===== src/rtl/cordic_rotation.sv =====
// cordic_rotation: iterative rotation-mode CORDIC, one micro-rotation per clock.
// Define CORDIC_GAIN_COMP_EN to add a COMP state that removes the CORDIC gain.
module cordic_rotation #(
    parameter int WORD_WIDTH = 16,
    parameter int ITERATIONS = 14
) (
    input  logic                         clk,
    input  logic                         rst,
    input  logic                         start,
    input  logic signed [WORD_WIDTH-1:0] x_in,
    input  logic signed [WORD_WIDTH-1:0] y_in,
    input  logic signed [WORD_WIDTH-1:0] z_in,
    output logic                         busy,
    output logic                         done,
    output logic signed [WORD_WIDTH+1:0] x_out,
    output logic signed [WORD_WIDTH+1:0] y_out
);
    localparam int OW = WORD_WIDTH + 2;
    localparam logic [1:0] IDLE = 2'd0, ITER = 2'd1, DONE = 2'd3;
`ifdef CORDIC_GAIN_COMP_EN
    localparam logic [1:0] COMP = 2'd2;
`endif
    localparam logic signed [WORD_WIDTH-1:0] QTR = {2'b01, {(WORD_WIDTH-2){1'b0}}};
    // atan(2^-i) with 2^31 = pi; the top WORD_WIDTH bits are used
    localparam logic [31:0] ATAN [32] = '{
        32'h20000000, 32'h12E4051E, 32'h09FB385B, 32'h051111D4,
        32'h028B0D43, 32'h0145D7E1, 32'h00A2F61E, 32'h00517C55,
        32'h0028BE53, 32'h00145F2F, 32'h000A2F98, 32'h000517CC,
        32'h00028BE6, 32'h000145F3, 32'h0000A2F9, 32'h0000517D,
        32'h000028BE, 32'h0000145F, 32'h00000A30, 32'h00000518,
        32'h0000028C, 32'h00000146, 32'h000000A3, 32'h00000051,
        32'h00000029, 32'h00000014, 32'h0000000A, 32'h00000005,
        32'h00000003, 32'h00000001, 32'h00000001, 32'h00000000
    };

    logic [1:0] state;
    logic [4:0] cnt;
    logic signed [OW-1:0] x, y, xe, ye, x0, y0, x_n, y_n;
    logic signed [WORD_WIDTH-1:0] z, z0, z_n, atan;
    logic d, last;

    always_comb begin
        xe = {{2{x_in[WORD_WIDTH-1]}}, x_in};
        ye = {{2{y_in[WORD_WIDTH-1]}}, y_in};
        x0 = z_in > QTR ? -ye : z_in < -QTR ? ye : xe;
        y0 = z_in > QTR ? xe : z_in < -QTR ? -xe : ye;
        z0 = z_in > QTR ? z_in - QTR : z_in < -QTR ? z_in + QTR : z_in;
        atan = ATAN[cnt][31 -: WORD_WIDTH];
        d = ~z[WORD_WIDTH-1];
        x_n = d ? x - (y >>> cnt) : x + (y >>> cnt);
        y_n = d ? y + (x >>> cnt) : y - (x >>> cnt);
        z_n = d ? z - atan : z + atan;
        last = cnt == 5'(ITERATIONS - 1);
    end

`ifdef CORDIC_GAIN_COMP_EN
    // v * 19898 / 2^15, rounded to nearest with ties away from zero
    function automatic logic signed [OW-1:0] inv_gain(input logic signed [OW-1:0] v);
        logic signed [OW+15:0] ve, p, r;
        ve = {{16{v[OW-1]}}, v};
        p = (ve <<< 14) + (ve <<< 11) + (ve <<< 10) + (ve <<< 8) + (ve <<< 7)
          + (ve <<< 5) + (ve <<< 4) + (ve <<< 3) + (ve <<< 1);
        r = p + (p[OW+15] ? (OW+16)'(16383) : (OW+16)'(16384));
        return OW'(r >>> 15);
    endfunction
    assign busy = state == ITER || state == COMP;
`else
    assign busy = state == ITER;
`endif
    assign done = state == DONE;

    always_ff @(posedge clk) begin
        if (rst) begin
            state <= IDLE;
            cnt <= '0;
            x <= '0;
            y <= '0;
            z <= '0;
            x_out <= '0;
            y_out <= '0;
        end else begin
            case (state)
                ITER: begin
                    x <= x_n;
                    y <= y_n;
                    z <= z_n;
                    cnt <= cnt + 5'd1;
                    if (last) begin
`ifdef CORDIC_GAIN_COMP_EN
                        state <= COMP;
`else
                        state <= DONE;
                        x_out <= x_n;
                        y_out <= y_n;
`endif
                    end
                end
`ifdef CORDIC_GAIN_COMP_EN
                COMP: begin
                    state <= DONE;
                    x_out <= inv_gain(x);
                    y_out <= inv_gain(y);
                end
`endif
                default: begin
                    if (start) begin
                        state <= ITER;
                        cnt <= '0;
                        x <= x0;
                        y <= y0;
                        z <= z0;
                    end else if (state == DONE) begin
                        state <= IDLE;
                    end
                end
            endcase
        end
    end
endmodule


===== config.mk =====
export PLATFORM = asap7
export DESIGN_NAME = cordic_rotation
export DESIGN_NICKNAME = d
export VERILOG_FILES = /design/src/rtl/cordic_rotation.sv
export SDC_FILE = /design/constraint.sdc
export NUM_CORES = 1
export LEC_CHECK = 0
export ABC_CLOCK_PERIOD_IN_PS = 1615
export BUFFER_PORTS_ARGS = -buffer_cell BUFx4_ASAP7_75t_R
export CORE_MARGIN = 1
export CORE_UTILIZATION = 50
export CORNER = TC
export CTS_BUF_LIST = BUFx2_ASAP7_75t_R
export DETAILED_ROUTE_END_ITERATION = 10
export GPL_TIMING_DRIVEN = 0
export PLACE_DENSITY = 0.72
export SLEW_MARGIN = 20
export SYNTH_ARGS = -nofsm -noshare
export SYNTH_HDL_FRONTEND = slang
export SYNTH_SLANG_ARGS = --single-unit

===== constraint.sdc =====
# times in ps, capacitances in fF
create_clock -name clk -period 1615 [get_ports clk]
set_input_delay 323 -clock clk [delete_from_list [all_inputs] [get_ports clk]]
set_output_delay 323 -clock clk [all_outputs]
set_load 2 [all_outputs]

==> results of run 1 <==
## per-layer routing
metal	wire (um)	GRT usage
M6	51	0.0100
M3	3160	0.321
M2	2200	0.362
M7	0	0
M5	282	0.0433
M4	1070	0.0598
## flip-flops by register name, indices dropped and copies added (netlist names)
signal	flops
cnt	5
x	18
state	2
y	18
y_out	18
x_out	18
z	16
## worst max path at each step
stage | from | end | slack [ps] | depth (start not counted)
2_1_floorplan | cnt[1] | x[13] | 856 | 24
6_report | cnt[1] | x[13] | 772 | 24
3_5_place_dp | cnt[1] | x[13] | 793 | 24
4_1_cts | cnt[1] | x[13] | 784 | 24
5_1_grt | cnt[1] | x[13] | 758 | 24
3_3_place_gp | cnt[1] | x[13] | 797 | 24
## layout by cell type, fill, tap and decap left out, types with 6 or more instances in the layout
cell type             instances
XNOR2x2_ASAP7_75t_R          72
XOR2x2_ASAP7_75t_R           33
AOI211x1_ASAP7_75t_R         20
FAx1_ASAP7_75t_R              7
MAJx2_ASAP7_75t_R            22
AO31x2_ASAP7_75t_R            7
NOR2x1_ASAP7_75t_R           71
OR4x1_ASAP7_75t_R            38
OA211x2_ASAP7_75t_R         126
BUFx2_ASAP7_75t_R           131
BUFx4_ASAP7_75t_R            85
DFFHQNx1_ASAP7_75t_R         95
OAI21x1_ASAP7_75t_R          31
AND3x1_ASAP7_75t_R           57
BUFx3_ASAP7_75t_R            17
OA22x2_ASAP7_75t_R           11
AND4x1_ASAP7_75t_R           21
NAND3x1_ASAP7_75t_R          10
OA222x2_ASAP7_75t_R          12
NAND2x1_ASAP7_75t_R         143
AND5x1_ASAP7_75t_R            6
OA31x2_ASAP7_75t_R           23
NOR3x1_ASAP7_75t_R            9
OR5x1_ASAP7_75t_R            11
AO221x1_ASAP7_75t_R          33
OR2x2_ASAP7_75t_R            56
AOI21x1_ASAP7_75t_R          41
AO222x2_ASAP7_75t_R           6
AO21x1_ASAP7_75t_R          140
INVx1_ASAP7_75t_R           149
OR3x1_ASAP7_75t_R           101
AO22x1_ASAP7_75t_R           15
AO32x1_ASAP7_75t_R           37
AND2x2_ASAP7_75t_R           80
OA21x2_ASAP7_75t_R          110
AO211x2_ASAP7_75t_R          12
## tightest hold or removal path, stage by stage, from the launching register on
cell,delay (ps)
DFFHQNx1_ASAP7_75t_R,61
OR3x1_ASAP7_75t_R,19
OAI21x1_ASAP7_75t_R,7
## per-stage QoR
stage	utilization	std cells	hold slack (ps)	setup slack (ps)	total power, mW
5_1_grt	0.540	2021	66.2	758	0.670
3_3_place_gp	0.536	2005	65.1	797	0.606
2_1_floorplan	-	1772	61.3	856	0.532
4_1_cts	0.540	2021	62.5	784	0.645
6_report	0.540	2021	63.3	772	0.654
3_5_place_dp	0.536	2005	63.8	793	0.609
## report_power, final
group	switching (mW)	leakage, nW	internal, mW
Sequential	0.0117	21.2	0.0840
Clock	0.0292	1.63	0.00897
Combinational	0.273	174	0.247
Total	0.314	196	0.340
## kinds of logic after synthesis
family          synth area share
fa+ha+maj                 0.0214
simple gates               0.279
buf+inv                   0.0880
compound gates             0.387
flops                      0.138
xor+xnor                  0.0871
## cell type report
cell class,instances,share of cell area
plain buffers,144,0.0518
clock buffers,9,0.00304
clock inverters,7,0.00459
inverters,149,0.0302
multi-input cells,1384,0.722
flip-flops and latches,95,0.128
well taps,148,0.0200
repair buffers,85,0.0402
==> results_tabular.tex, run 1 <==
\begin{tabular}{lr}
\hline
Metric & Value \\
\hline
\multicolumn{2}{l}{\textbf{Clock tree}} \\
Count of clock tree sinks & 95 \\
Clock Latency Late Sink & 82 ps \\
H-Tree Level Count & 3 \\
TritonCTS clock tree & done \\
Clock edge transition at the registers on the reported setup and hold paths & around 58 ps \\
Deepest clock path buffer count & 2 \\
Hold\_buf cts & 0 \\
\# Post-CTS Setup Buffers & 0 \\
Cts bufs inserted & 9 \\
Cell at the root of the clock tree & BUFx2\_ASAP7\_75t\_R \\
CTS-repair resized insts & 0 \\
\multicolumn{2}{l}{\textbf{Detailed routing}} \\
Total DRC errors in the routed layout & 0 \\
Total iterations of the first detailed-routing run & 4 \\
ANT nets after route & 0 \\
Routed wire length per instance & 3.35 um \\
Via-to-Cell Ratio & approximately 9.4 \\
Iteration-0 DRC count of the detailed router & $\sim$500 \\
Overall routed net length & about 6800 um \\
Via count of the routed design & 19.1k \\
\multicolumn{2}{l}{\textbf{Die}} \\
DIE AREA & 487 um2 \\
Core Area & 400 um2 \\
Effective utilization at floorplan & 0.503 \\
Die Span X & 22.1 um \\
Number of primary I/O pins & 89 \\
Total number of placement rows & 74 \\
Floorplan die height & 22.1 um \\
\multicolumn{2}{l}{\textbf{Timing}} \\
Period utilisation layout & 0.522 \\
Skew final & 9.49 ps \\
Slew Limit Headroom & 0.467 \\
Setup repair after global routing missed its margin & no \\
Tmin final & 843 ps \\
Number of max-slew violations in the final report & 0 \\
Setup TNS & 0 ps \\
Maximum achievable frequency & 1190 MHz \\
Slew at the pin closest to its max-slew limit & 170 ps \\
Number of endpoints with negative hold slack in the final report & 0 \\
Finish-stage setup viols & 0 \\
\multicolumn{2}{l}{\textbf{Setup path}} \\
Arrival time at the worst endpoint & 910 ps \\
Stage delay of the slowest cell on the critical path & 67 ps \\
Worst-path cell chain & BUFx6f, BUFx12f, NAND3x1, NAND2x1, OA21x2, AO22x1, OR2x2, BUFx2, AO21x1, AND2x2, XNOR2x2, FAx1, INVx1, FAx1, OR4x1, OA211x2, NAND3x1, MAJx2, OA211x2, OA222x2, OA31x2, XNOR2x2, OA222x2, NOR2x1 \\
Launch point of the worst reg-to-reg path & cnt[1] \\
Worst-path maximum fanout & 10 \\
Kind of critical path & flop to flop \\
Critical-path cell with the highest stage delay & DFFHQNx1\_ASAP7\_75t\_R \\
Element type at the critical path start & flop \\
Reg-to-reg endpoint & x[13] \\
Worst path required time & 1682 ps \\
Worst reg2reg setup slack & 772 ps \\
Delay-heaviest family, CP & compound AO/OA/AOI/OAI gates \\
Number of buffer and inverter stages on the critical path & 4 \\
Kind of end point of the critical path & flop \\
Depth of the most critical reg-to-reg path & 24 \\
\multicolumn{2}{l}{\textbf{Cells and area}} \\
Syn-to-layout area delta & 7.27\% \\
Register area & 27.7 um2 \\
Final Cell Area & between 200 and 250 um2 \\
Fraction of layout cells with a size suffix above 1 & 0.439 \\
Area taken by multi-input logic gates & 156 um2 \\
Fill cell instance count of the final layout & $\sim$2.2k \\
Nets@finish & between 1.5k and 2k \\
Ant diodes & 0 \\
\multicolumn{2}{l}{\textbf{Placed design}} \\
Number of port buffers & between 80 and 90 \\
Post-place instance area & between 200 and 250 um2 \\
Routability Congestion & 0.699 \\
DP HPWL & between 5000 and 6000 um \\
\multicolumn{2}{l}{\textbf{Synth}} \\
Post-Syn Area & 201 um2 \\
Most used standard cells in the synthesized netlist & 149 x INVx1\_ASAP7\_75t\_R, 143 x NAND2x1\_ASAP7\_75t\_R, 140 x AO21x1\_ASAP7\_75t\_R \\
Most common cell in the netlist & INVx1\_ASAP7\_75t\_R \\
Synth area leader & DFFHQNx1\_ASAP7\_75t\_R \\
Net count after synthesis & 1830 \\
Number of register bits inferred by synthesis & 95 \\
Fraction of synthesized cell area taken by the top area cell type & 0.138 \\
Ranking of synthesized cells by area & DFFHQNx1\_ASAP7\_75t\_R 14\%, OA211x2\_ASAP7\_75t\_R 7.3\%, NAND2x1\_ASAP7\_75t\_R 6.2\% \\
Mapped Avg Cell Area & 0.114 um2 \\
Sequential fraction of the synthesis area & 0.138 \\
Synth unique cells & 49 \\
Dominant register cell in the synthesized netlist & DFFHQNx1\_ASAP7\_75t\_R \\
Cells after synthesis & 1772 \\
Synth Warn \# & 1 \\
Async set-or-reset flop fraction in the synthesized netlist & 0 \\
\multicolumn{2}{l}{\textbf{Global route}} \\
First-pass GRT wire length & 9660 um \\
Vias in the first global route & $\sim$16k \\
Overall routing resource usage & 0.162 \\
Maximum number of pins on one net before global-route repair & 19 \\
Remaining global-route overflow & 0 \\
\multicolumn{2}{l}{\textbf{Pwr}} \\
Power per unit of standard cell area & 3030 nW/um2 \\
VDD IR-drop max & between 1000 and 1500 uV \\
Leakage power & 196 nW \\
\multicolumn{2}{l}{\textbf{Min path}} \\
Depth of the worst hold-timing path & 2 \\
Capture endpoint of the worst hold path & x\_out[10] \\
Class of the tightest hold or removal check & flop to flop \\
Startpoint of the tightest hold check path & x\_out[10] \\
\multicolumn{2}{l}{\textbf{Status}} \\
Result of the run & complete, no violations \\
\multicolumn{2}{l}{\textbf{Flow run}} \\
Number of max-cap violations & 0 \\
\hline
\end{tabular}
No activity file was read; power rests on OpenSTA's default activity.
==> run 2, diff against run 1 <==
ABC_CLOCK_PERIOD_IN_PS = 760   (was 1615)
PLACE_DENSITY = 0.74   (was 0.72)
clock period = 760 ps   (was 1615 ps; I/O delays follow)
==> results_tabular.tex, run 2 (same netlist as run 1, synthesis figures left out) <==
\begin{tabular}{lr}
\hline
Metric & Value \\
\hline
\multicolumn{2}{l}{\textbf{Status}} \\
Result of the run & finished with violations \\
Failing checks & setup timing \\
\multicolumn{2}{l}{\textbf{Setup path}} \\
Arrival time at the worst endpoint & 832 ps (-78 ps) \\
Kind of end point of the critical path & flop \\
Worst path required time & 826 ps (-855 ps) \\
Element type at the critical path start & flop \\
Kind of critical path & flop to flop \\
Worst-path maximum fanout & 10 (unchanged) \\
Depth of the most critical reg-to-reg path & 22 (-8.3\%) \\
\multicolumn{2}{l}{\textbf{Detailed routing}} \\
Total iterations of the first detailed-routing run & 4 (unchanged) \\
Total DRC errors in the routed layout & 0 (unchanged) \\
Detailed-routed wire length on M4 & 1200 um (+12\%) \\
Via-to-Cell Ratio & 9.40 (-0.35\%) \\
Routed M2 length & 2080 um (-5.3\%) \\
Overall routed net length & 6630 um (-1.9\%) \\
Via count of the routed design & 19.1k (+0.34\%) \\
M3 wire length & 3030 um (-4.0\%) \\
Routed wire length per instance & 3.26 um (-2.6\%) \\
Iteration-0 DRC count of the detailed router & 650 (+27\%) \\
ANT nets after route & 0 (unchanged) \\
\multicolumn{2}{l}{\textbf{Cells and area}} \\
Post-Layout Cell Count & 2035 (+0.69\%) \\
Ant diodes & 0 (unchanged) \\
Fraction of layout cells with a size suffix above 1 & 0.447 (+0.00787) \\
Area taken by multi-input logic gates & 156 um2 (+0.22\%) \\
Nets@finish & 1940 (+0.73\%) \\
Fill cell instance count of the final layout & 2097 (-4.3\%) \\
Final Cell Area & 218 um2 (+0.98\%) \\
Register area & 27.7 um2 (about the same) \\
Commonest non-fill, non-tap cell in the layout & INVx1\_ASAP7\_75t\_R \\
Syn-to-layout area delta & 8.32\% \\
Commonest non-fill, non-tap cells in the layout & 146 x INVx1\_ASAP7\_75t\_R, 143 x NAND2x1\_ASAP7\_75t\_R, 139 x AO21x1\_ASAP7\_75t\_R, 126 x OA211x2\_ASAP7\_75t\_R, 119 x BUFx2\_ASAP7\_75t\_R \\
\multicolumn{2}{l}{\textbf{Global route}} \\
Remaining global-route overflow & 0 (unchanged) \\
Maximum number of pins on one net before global-route repair & 20 (+1) \\
Overall routing resource usage & 0.159 (-0.00329) \\
First-pass GRT wire length & 9490 um (-1.7\%) \\
Vias in the first global route & 16.1k (-0.79\%) \\
\multicolumn{2}{l}{\textbf{Clock tree}} \\
H-Tree Level Count & 3 (unchanged) \\
Count of clock tree sinks & 95 (unchanged) \\
Hold\_buf cts & 0 (unchanged) \\
Deepest clock path buffer count & 2 (unchanged) \\
Clock Latency Late Sink & 83 ps (about the same) \\
TritonCTS clock tree & done \\
Cell at the root of the clock tree & BUFx2\_ASAP7\_75t\_R \\
Cts bufs inserted & 9 (unchanged) \\
Clock edge transition at the registers on the reported setup and hold paths & 55 ps (-3 ps) \\
\multicolumn{2}{l}{\textbf{Pwr}} \\
VDD IR-drop max & 2350 uV (+100\%) \\
Leakage power & 201 nW (+2.2\%) \\
Power per unit of standard cell area & 6410 nW/um2 (+110\%) \\
\multicolumn{2}{l}{\textbf{Die}} \\
Number of primary I/O pins & 89 (unchanged) \\
Core Area & 400 um2 (unchanged) \\
Die Span X & 22.1 um (unchanged) \\
Total number of placement rows & 74 (unchanged) \\
Floorplan die height & 22.1 um (unchanged) \\
DIE AREA & 487 um2 (unchanged) \\
Effective utilization at floorplan & 0.503 (unchanged) \\
\multicolumn{2}{l}{\textbf{Min path}} \\
Depth of the worst hold-timing path & 2 (unchanged) \\
Class of the tightest hold or removal check & flop to flop \\
\multicolumn{2}{l}{\textbf{Timing}} \\
Maximum achievable frequency & 1310 MHz (+10\%) \\
Setup repair after global routing missed its margin & yes \\
Skew final & 10.1 ps (+0.566 ps) \\
Final Worst Setup Slack & -5.79 ps (-778 ps) \\
Number of endpoints with negative hold slack in the final report & 0 (unchanged) \\
Period utilisation layout & 1.01 (+0.485) \\
Slew Limit Headroom & 0.503 (+0.0354) \\
Finish-stage setup viols & 1 (+1) \\
Slew at the pin closest to its max-slew limit & 159 ps (-11.3 ps) \\
Number of max-slew violations in the final report & 0 (unchanged) \\
Tmin final & 766 ps (-77.5 ps) \\
Setup TNS & -5.79 ps (-5.79 ps) \\
\multicolumn{2}{l}{\textbf{Placed design}} \\
Routability Congestion & 0.702 (+0.46\%) \\
DP HPWL & 5290 um (-2.0\%) \\
Number of port buffers & 85 (unchanged) \\
Post-place instance area & 214 um2 (unchanged) \\
Worst slack at placement & -64.8 ps (-857 ps) \\
Count of placed standard cells including taps & 2005 (unchanged) \\
\multicolumn{2}{l}{\textbf{Flow run}} \\
Number of max-cap violations & 0 (unchanged) \\
\hline
\end{tabular}
==> run 2: changes by cell type in the layout (fill, tap and decap cells not counted), sizes merged <==
| cell | change |
|---|---|
| BUF | +14 |
==> run 2: final timing paths <==
kind	endpoint	start	slack (ps)
min	x_out[10]	x_out[10]	64
max reg2reg	x[13]	y[16]	-6
min reg2reg	x_out[10]	x_out[10]	64
max	x[13]	y[16]	-6
==> run 2: per-stage QoR <==
step                      power (mW)   util  hold WS (ps)
after floorplan                 1.13      -          61.3
after global placement          1.28  0.536          64.8
after detailed placement        1.29  0.536          64.5
after CTS                       1.37  0.543          63.3
after global routing            1.43  0.545          65.4
final                           1.40  0.545          64.1
==> run 2: power by group <==
part	switching (mW)	leakage [nW]	internal, mW
clock network	0.0625	1.60	0.0189
registers	0.0248	21.2	0.179
logic	0.581	178	0.533
total	0.668	201	0.731
==> run 2: worst max-delay path: stages, from the launching register on <==
cell                  delay, ps
DFFHQNx1_ASAP7_75t_R         76
INVx1_ASAP7_75t_R            22
BUFx2_ASAP7_75t_R            39
OA21x2_ASAP7_75t_R           36
AO22x1_ASAP7_75t_R           43
OR2x6_ASAP7_75t_R            36
AO21x2_ASAP7_75t_R           31
AND2x2_ASAP7_75t_R           23
XNOR2x2_ASAP7_75t_R          31
FAx1_ASAP7_75t_R             22
INVx1_ASAP7_75t_R            28
FAx1_ASAP7_75t_R             33
BUFx3_ASAP7_75t_R            30
OR2x2_ASAP7_75t_R            22
AO221x1_ASAP7_75t_R          32
NAND3x1_ASAP7_75t_R          20
MAJx2_ASAP7_75t_R            30
OA211x2_ASAP7_75t_R          30
OA222x2_ASAP7_75t_R          42
OA31x2_ASAP7_75t_R           36
XNOR2x2_ASAP7_75t_R          41
OA222x2_ASAP7_75t_R          34
NOR2x1_ASAP7_75t_R           10
==> run 2: layout make-up <==
cell class	instances	share of cell area
buffer	141	0.0516
clock buffer	9	0.00301
clock inverter	7	0.00448
inverter	149	0.0301
multi-input combinational	1384	0.717
sequential	95	0.127
tap	148	0.0198
timing repair buffer	102	0.0474
==> run 2: repair_timing <==
action | in CTS | in global routing
gates cloned | 0 | 0
resized for setup | 18 | 5
endpoints found under the setup margin | 24 | 15
setup buffers | 8 | 9
pin swaps | 5 | 8
==> run 2: per-layer routing <==
layer,vias to the layer above,share of wire,global-route usage
M1,6671,-,-
M2,10100,0.31,0.353
M3,2008,0.46,0.307
M4,312,0.18,0.0738
M5,18,0.045,0.0447
M6,0,0.0021,0
M7,-,0,0
==> run 3, diff against run 2 <==
BUFFER_PORTS_ARGS = -buffer_cell BUFx2_ASAP7_75t_R   (was -buffer_cell BUFx4_ASAP7_75t_R)
==> results_tabular.tex, run 3 (same netlist as run 1, synthesis figures left out) <==
\begin{tabular}{lr}
\hline
Metric & Value \\
\hline
\multicolumn{2}{l}{\textbf{Cells and area}} \\
Ant diodes & 0 (unchanged) \\
Fill cell instance count of the final layout & 2153 (+2.7\%) \\
Commonest non-fill, non-tap cell in the layout & BUFx2\_ASAP7\_75t\_R \\
Layout Utilization & 0.538 (-0.00685) \\
Commonest non-fill, non-tap cells in the layout & 204 x BUFx2\_ASAP7\_75t\_R, 146 x INVx1\_ASAP7\_75t\_R, 143 x NAND2x1\_ASAP7\_75t\_R, 137 x AO21x1\_ASAP7\_75t\_R, 126 x OA211x2\_ASAP7\_75t\_R \\
Area taken by multi-input logic gates & 156 um2 (about the same) \\
Syn-to-layout area delta & 6.96\% \\
Fraction of layout cells with a size suffix above 1 & 0.448 (about the same) \\
Register area & 27.7 um2 (unchanged) \\
Final Cell Area & 215 um2 (-1.3\%) \\
Nets@finish & 1936 (-0.21\%) \\
\multicolumn{2}{l}{\textbf{Clock tree}} \\
Count of clock tree sinks & 95 (unchanged) \\
H-Tree Level Count & 3 (unchanged) \\
Cts bufs inserted & 9 (unchanged) \\
TritonCTS clock tree & done \\
Clock Latency Late Sink & 84 ps (about the same) \\
Hold\_buf cts & 0 (unchanged) \\
Clock edge transition at the registers on the reported setup and hold paths & 57 ps (+2 ps) \\
Deepest clock path buffer count & 2 (unchanged) \\
Cell at the root of the clock tree & BUFx2\_ASAP7\_75t\_R \\
\multicolumn{2}{l}{\textbf{Detailed routing}} \\
Iteration-0 DRC count of the detailed router & 613 (-5.7\%) \\
Overall routed net length & 6690 um (+0.84\%) \\
Via count of the routed design & 19.2k (+0.22\%) \\
Via-to-Cell Ratio & 9.44 (+0.42\%) \\
ANT nets after route & 0 (unchanged) \\
Total iterations of the first detailed-routing run & 4 (unchanged) \\
Total DRC errors in the routed layout & 0 (unchanged) \\
Routed wire length per instance & 3.29 um (+1.0\%) \\
\multicolumn{2}{l}{\textbf{Setup path}} \\
Number of buffer and inverter stages on the critical path & 3 (-1) \\
Worst path required time & 829 ps (+3 ps) \\
Stage delay of the slowest cell on the critical path & 69 ps (-6 ps) \\
Arrival time at the worst endpoint & 828 ps (-5 ps) \\
Critical-path cell with the highest stage delay & DFFHQNx1\_ASAP7\_75t\_R \\
Kind of end point of the critical path & flop \\
Worst-path maximum fanout & 10 (unchanged) \\
Worst-path cell chain & BUFx6f, BUFx3, AND2x4, AO22x1, OA21x2, OR2x6, AO21x2, AND2x2, XNOR2x2, FAx1, INVx1, FAx1, OR4x1, OA211x2, NAND3x1, MAJx2, OA211x2, OA222x2, OA31x2, XNOR2x2, OA222x2, NOR2x1 \\
Delay-heaviest family, CP & compound AO/OA/AOI/OAI gates \\
Element type at the critical path start & flop \\
Kind of critical path & flop to flop \\
\multicolumn{2}{l}{\textbf{Global route}} \\
First-pass GRT wire length & 9560 um (+0.76\%) \\
Vias in the first global route & 16.4k (+1.5\%) \\
Maximum number of pins on one net before global-route repair & 20 (unchanged) \\
Overall routing resource usage & 0.160 (+0.00116) \\
Remaining global-route overflow & 0 (unchanged) \\
\multicolumn{2}{l}{\textbf{Timing}} \\
Number of max-slew violations in the final report & 0 (unchanged) \\
Maximum achievable frequency & 1320 MHz (+0.97\%) \\
Slew Limit Headroom & 0.551 (+0.0482) \\
Tmin final & 758 ps (-7.37 ps) \\
Finish-stage setup viols & 0 (-1) \\
Worst slack on hold paths & 63.7 ps (-0.408 ps) \\
Skew final & 10.3 ps (+0.229 ps) \\
Number of endpoints with negative hold slack in the final report & 0 (unchanged) \\
Setup repair after global routing missed its margin & yes \\
Period utilisation layout & 0.998 (-0.00970) \\
Slew at the pin closest to its max-slew limit & 144 ps (-15.4 ps) \\
\multicolumn{2}{l}{\textbf{Flow run}} \\
Number of max-cap violations & 0 (unchanged) \\
\multicolumn{2}{l}{\textbf{Die}} \\
Die Span X & 22.1 um (unchanged) \\
Total number of placement rows & 74 (unchanged) \\
DIE AREA & 487 um2 (unchanged) \\
Number of primary I/O pins & 89 (unchanged) \\
Core Area & 400 um2 (unchanged) \\
Floorplan die height & 22.1 um (unchanged) \\
Effective utilization at floorplan & 0.503 (unchanged) \\
\multicolumn{2}{l}{\textbf{Pwr}} \\
Leakage power & 194 nW (-3.2\%) \\
Total power after layout & 1.39 mW (-0.29\%) \\
VDD IR-drop max & 2280 uV (-3.1\%) \\
Power per unit of standard cell area & 6480 nW/um2 (+0.98\%) \\
\multicolumn{2}{l}{\textbf{Placed design}} \\
Post-place instance area & 212 um2 (-1.2\%) \\
Number of port buffers & 85 (unchanged) \\
DP HPWL & 5310 um (+0.35\%) \\
Routability Congestion & 0.711 (+1.2\%) \\
\multicolumn{2}{l}{\textbf{Status}} \\
Result of the run & complete, no violations \\
\multicolumn{2}{l}{\textbf{Min path}} \\
Class of the tightest hold or removal check & flop to flop \\
\hline
\end{tabular}
[run 3: changes by cell type in the layout (fill, tap and decap cells not counted)]
cell                previous run  this run
AND2x2_ASAP7_75t_R            79        78
AO22x1_ASAP7_75t_R            15        14
BUFx4_ASAP7_75t_R             85         0
AO21x1_ASAP7_75t_R           139       137
BUFx2_ASAP7_75t_R            119       204
BUFx3_ASAP7_75t_R             37        33
AO21x2_ASAP7_75t_R             1         3
INVx5_ASAP7_75t_R              1         2
AND2x4_ASAP7_75t_R             1         2
AO22x2_ASAP7_75t_R             0         1
INVx4_ASAP7_75t_R              1         0
BUFx4f_ASAP7_75t_R             2         3
BUFx6f_ASAP7_75t_R             8         7
[run 3: stage by stage]
stage | cells | setup TNS (ps) | worst slack (ps)
floorplan | 1772 | 0 | 0.655
global placement | 2005 | -399 | -58.2
detailed placement | 2005 | -463 | -63.5
CTS | 2029 | -6.58 | -6.58
global route | 2031 | -6.20 | -6.20
finish | 2031 | 0 | 1.58
[run 3: final timing paths]
kind	startpoint	slack, ps	to	depth (start not counted)
setup / recovery	cnt[0]	2	x[13]	22
hold / removal	x_out[10]	64	x_out[10]	2
setup reg to reg	cnt[0]	2	x[13]	22
hold reg to reg	x_out[10]	64	x_out[10]	2
[run 3: area by class of cell]
| type | count | share of cell area |
|---|---|---|
| clock buffer | 9 | 0.00305 |
| buffer | 140 | 0.0520 |
| clock inverter | 7 | 0.00460 |
| multi-input combinational | 1384 | 0.726 |
| inverter | 149 | 0.0305 |
| timing repair buffer | 99 | 0.0350 |
| sequential | 95 | 0.129 |
| tap | 148 | 0.0200 |
[run 3: report_power, final]
group | total, mW | switching [mW] | internal (mW) | leakage, nW
logic | 1.11 | 0.580 | 0.529 | 172
registers | 0.204 | 0.0249 | 0.179 | 21.2
clock network | 0.0826 | 0.0635 | 0.0191 | 1.63
total | 1.39 | 0.668 | 0.727 | 194
[run 3: worst min-delay path, cell delays in order (launching register included)]
cell	delay, ps
DFFHQNx1_ASAP7_75t_R	61
OR3x1_ASAP7_75t_R	19
OAI21x1_ASAP7_75t_R	7
[run 3: repair_timing]
action | in CTS | in global routing
resized for setup | 22 | 8
setup buffers | 10 | 4
endpoints found under the setup margin | 22 | 15
pin swaps | 10 | 8
[run 3: routing by layer]
metal  part of all wire  up-vias  wire [um]  global-route usage
M7              0.00015        -          1                   0
M2                 0.31    10100       2070               0.357
M1                    -     6664          -                   -
M3                 0.46     2093       3050               0.310
M5                0.043       37        291              0.0439
M4                 0.18      298       1230              0.0730
M6               0.0058        2         39                   0
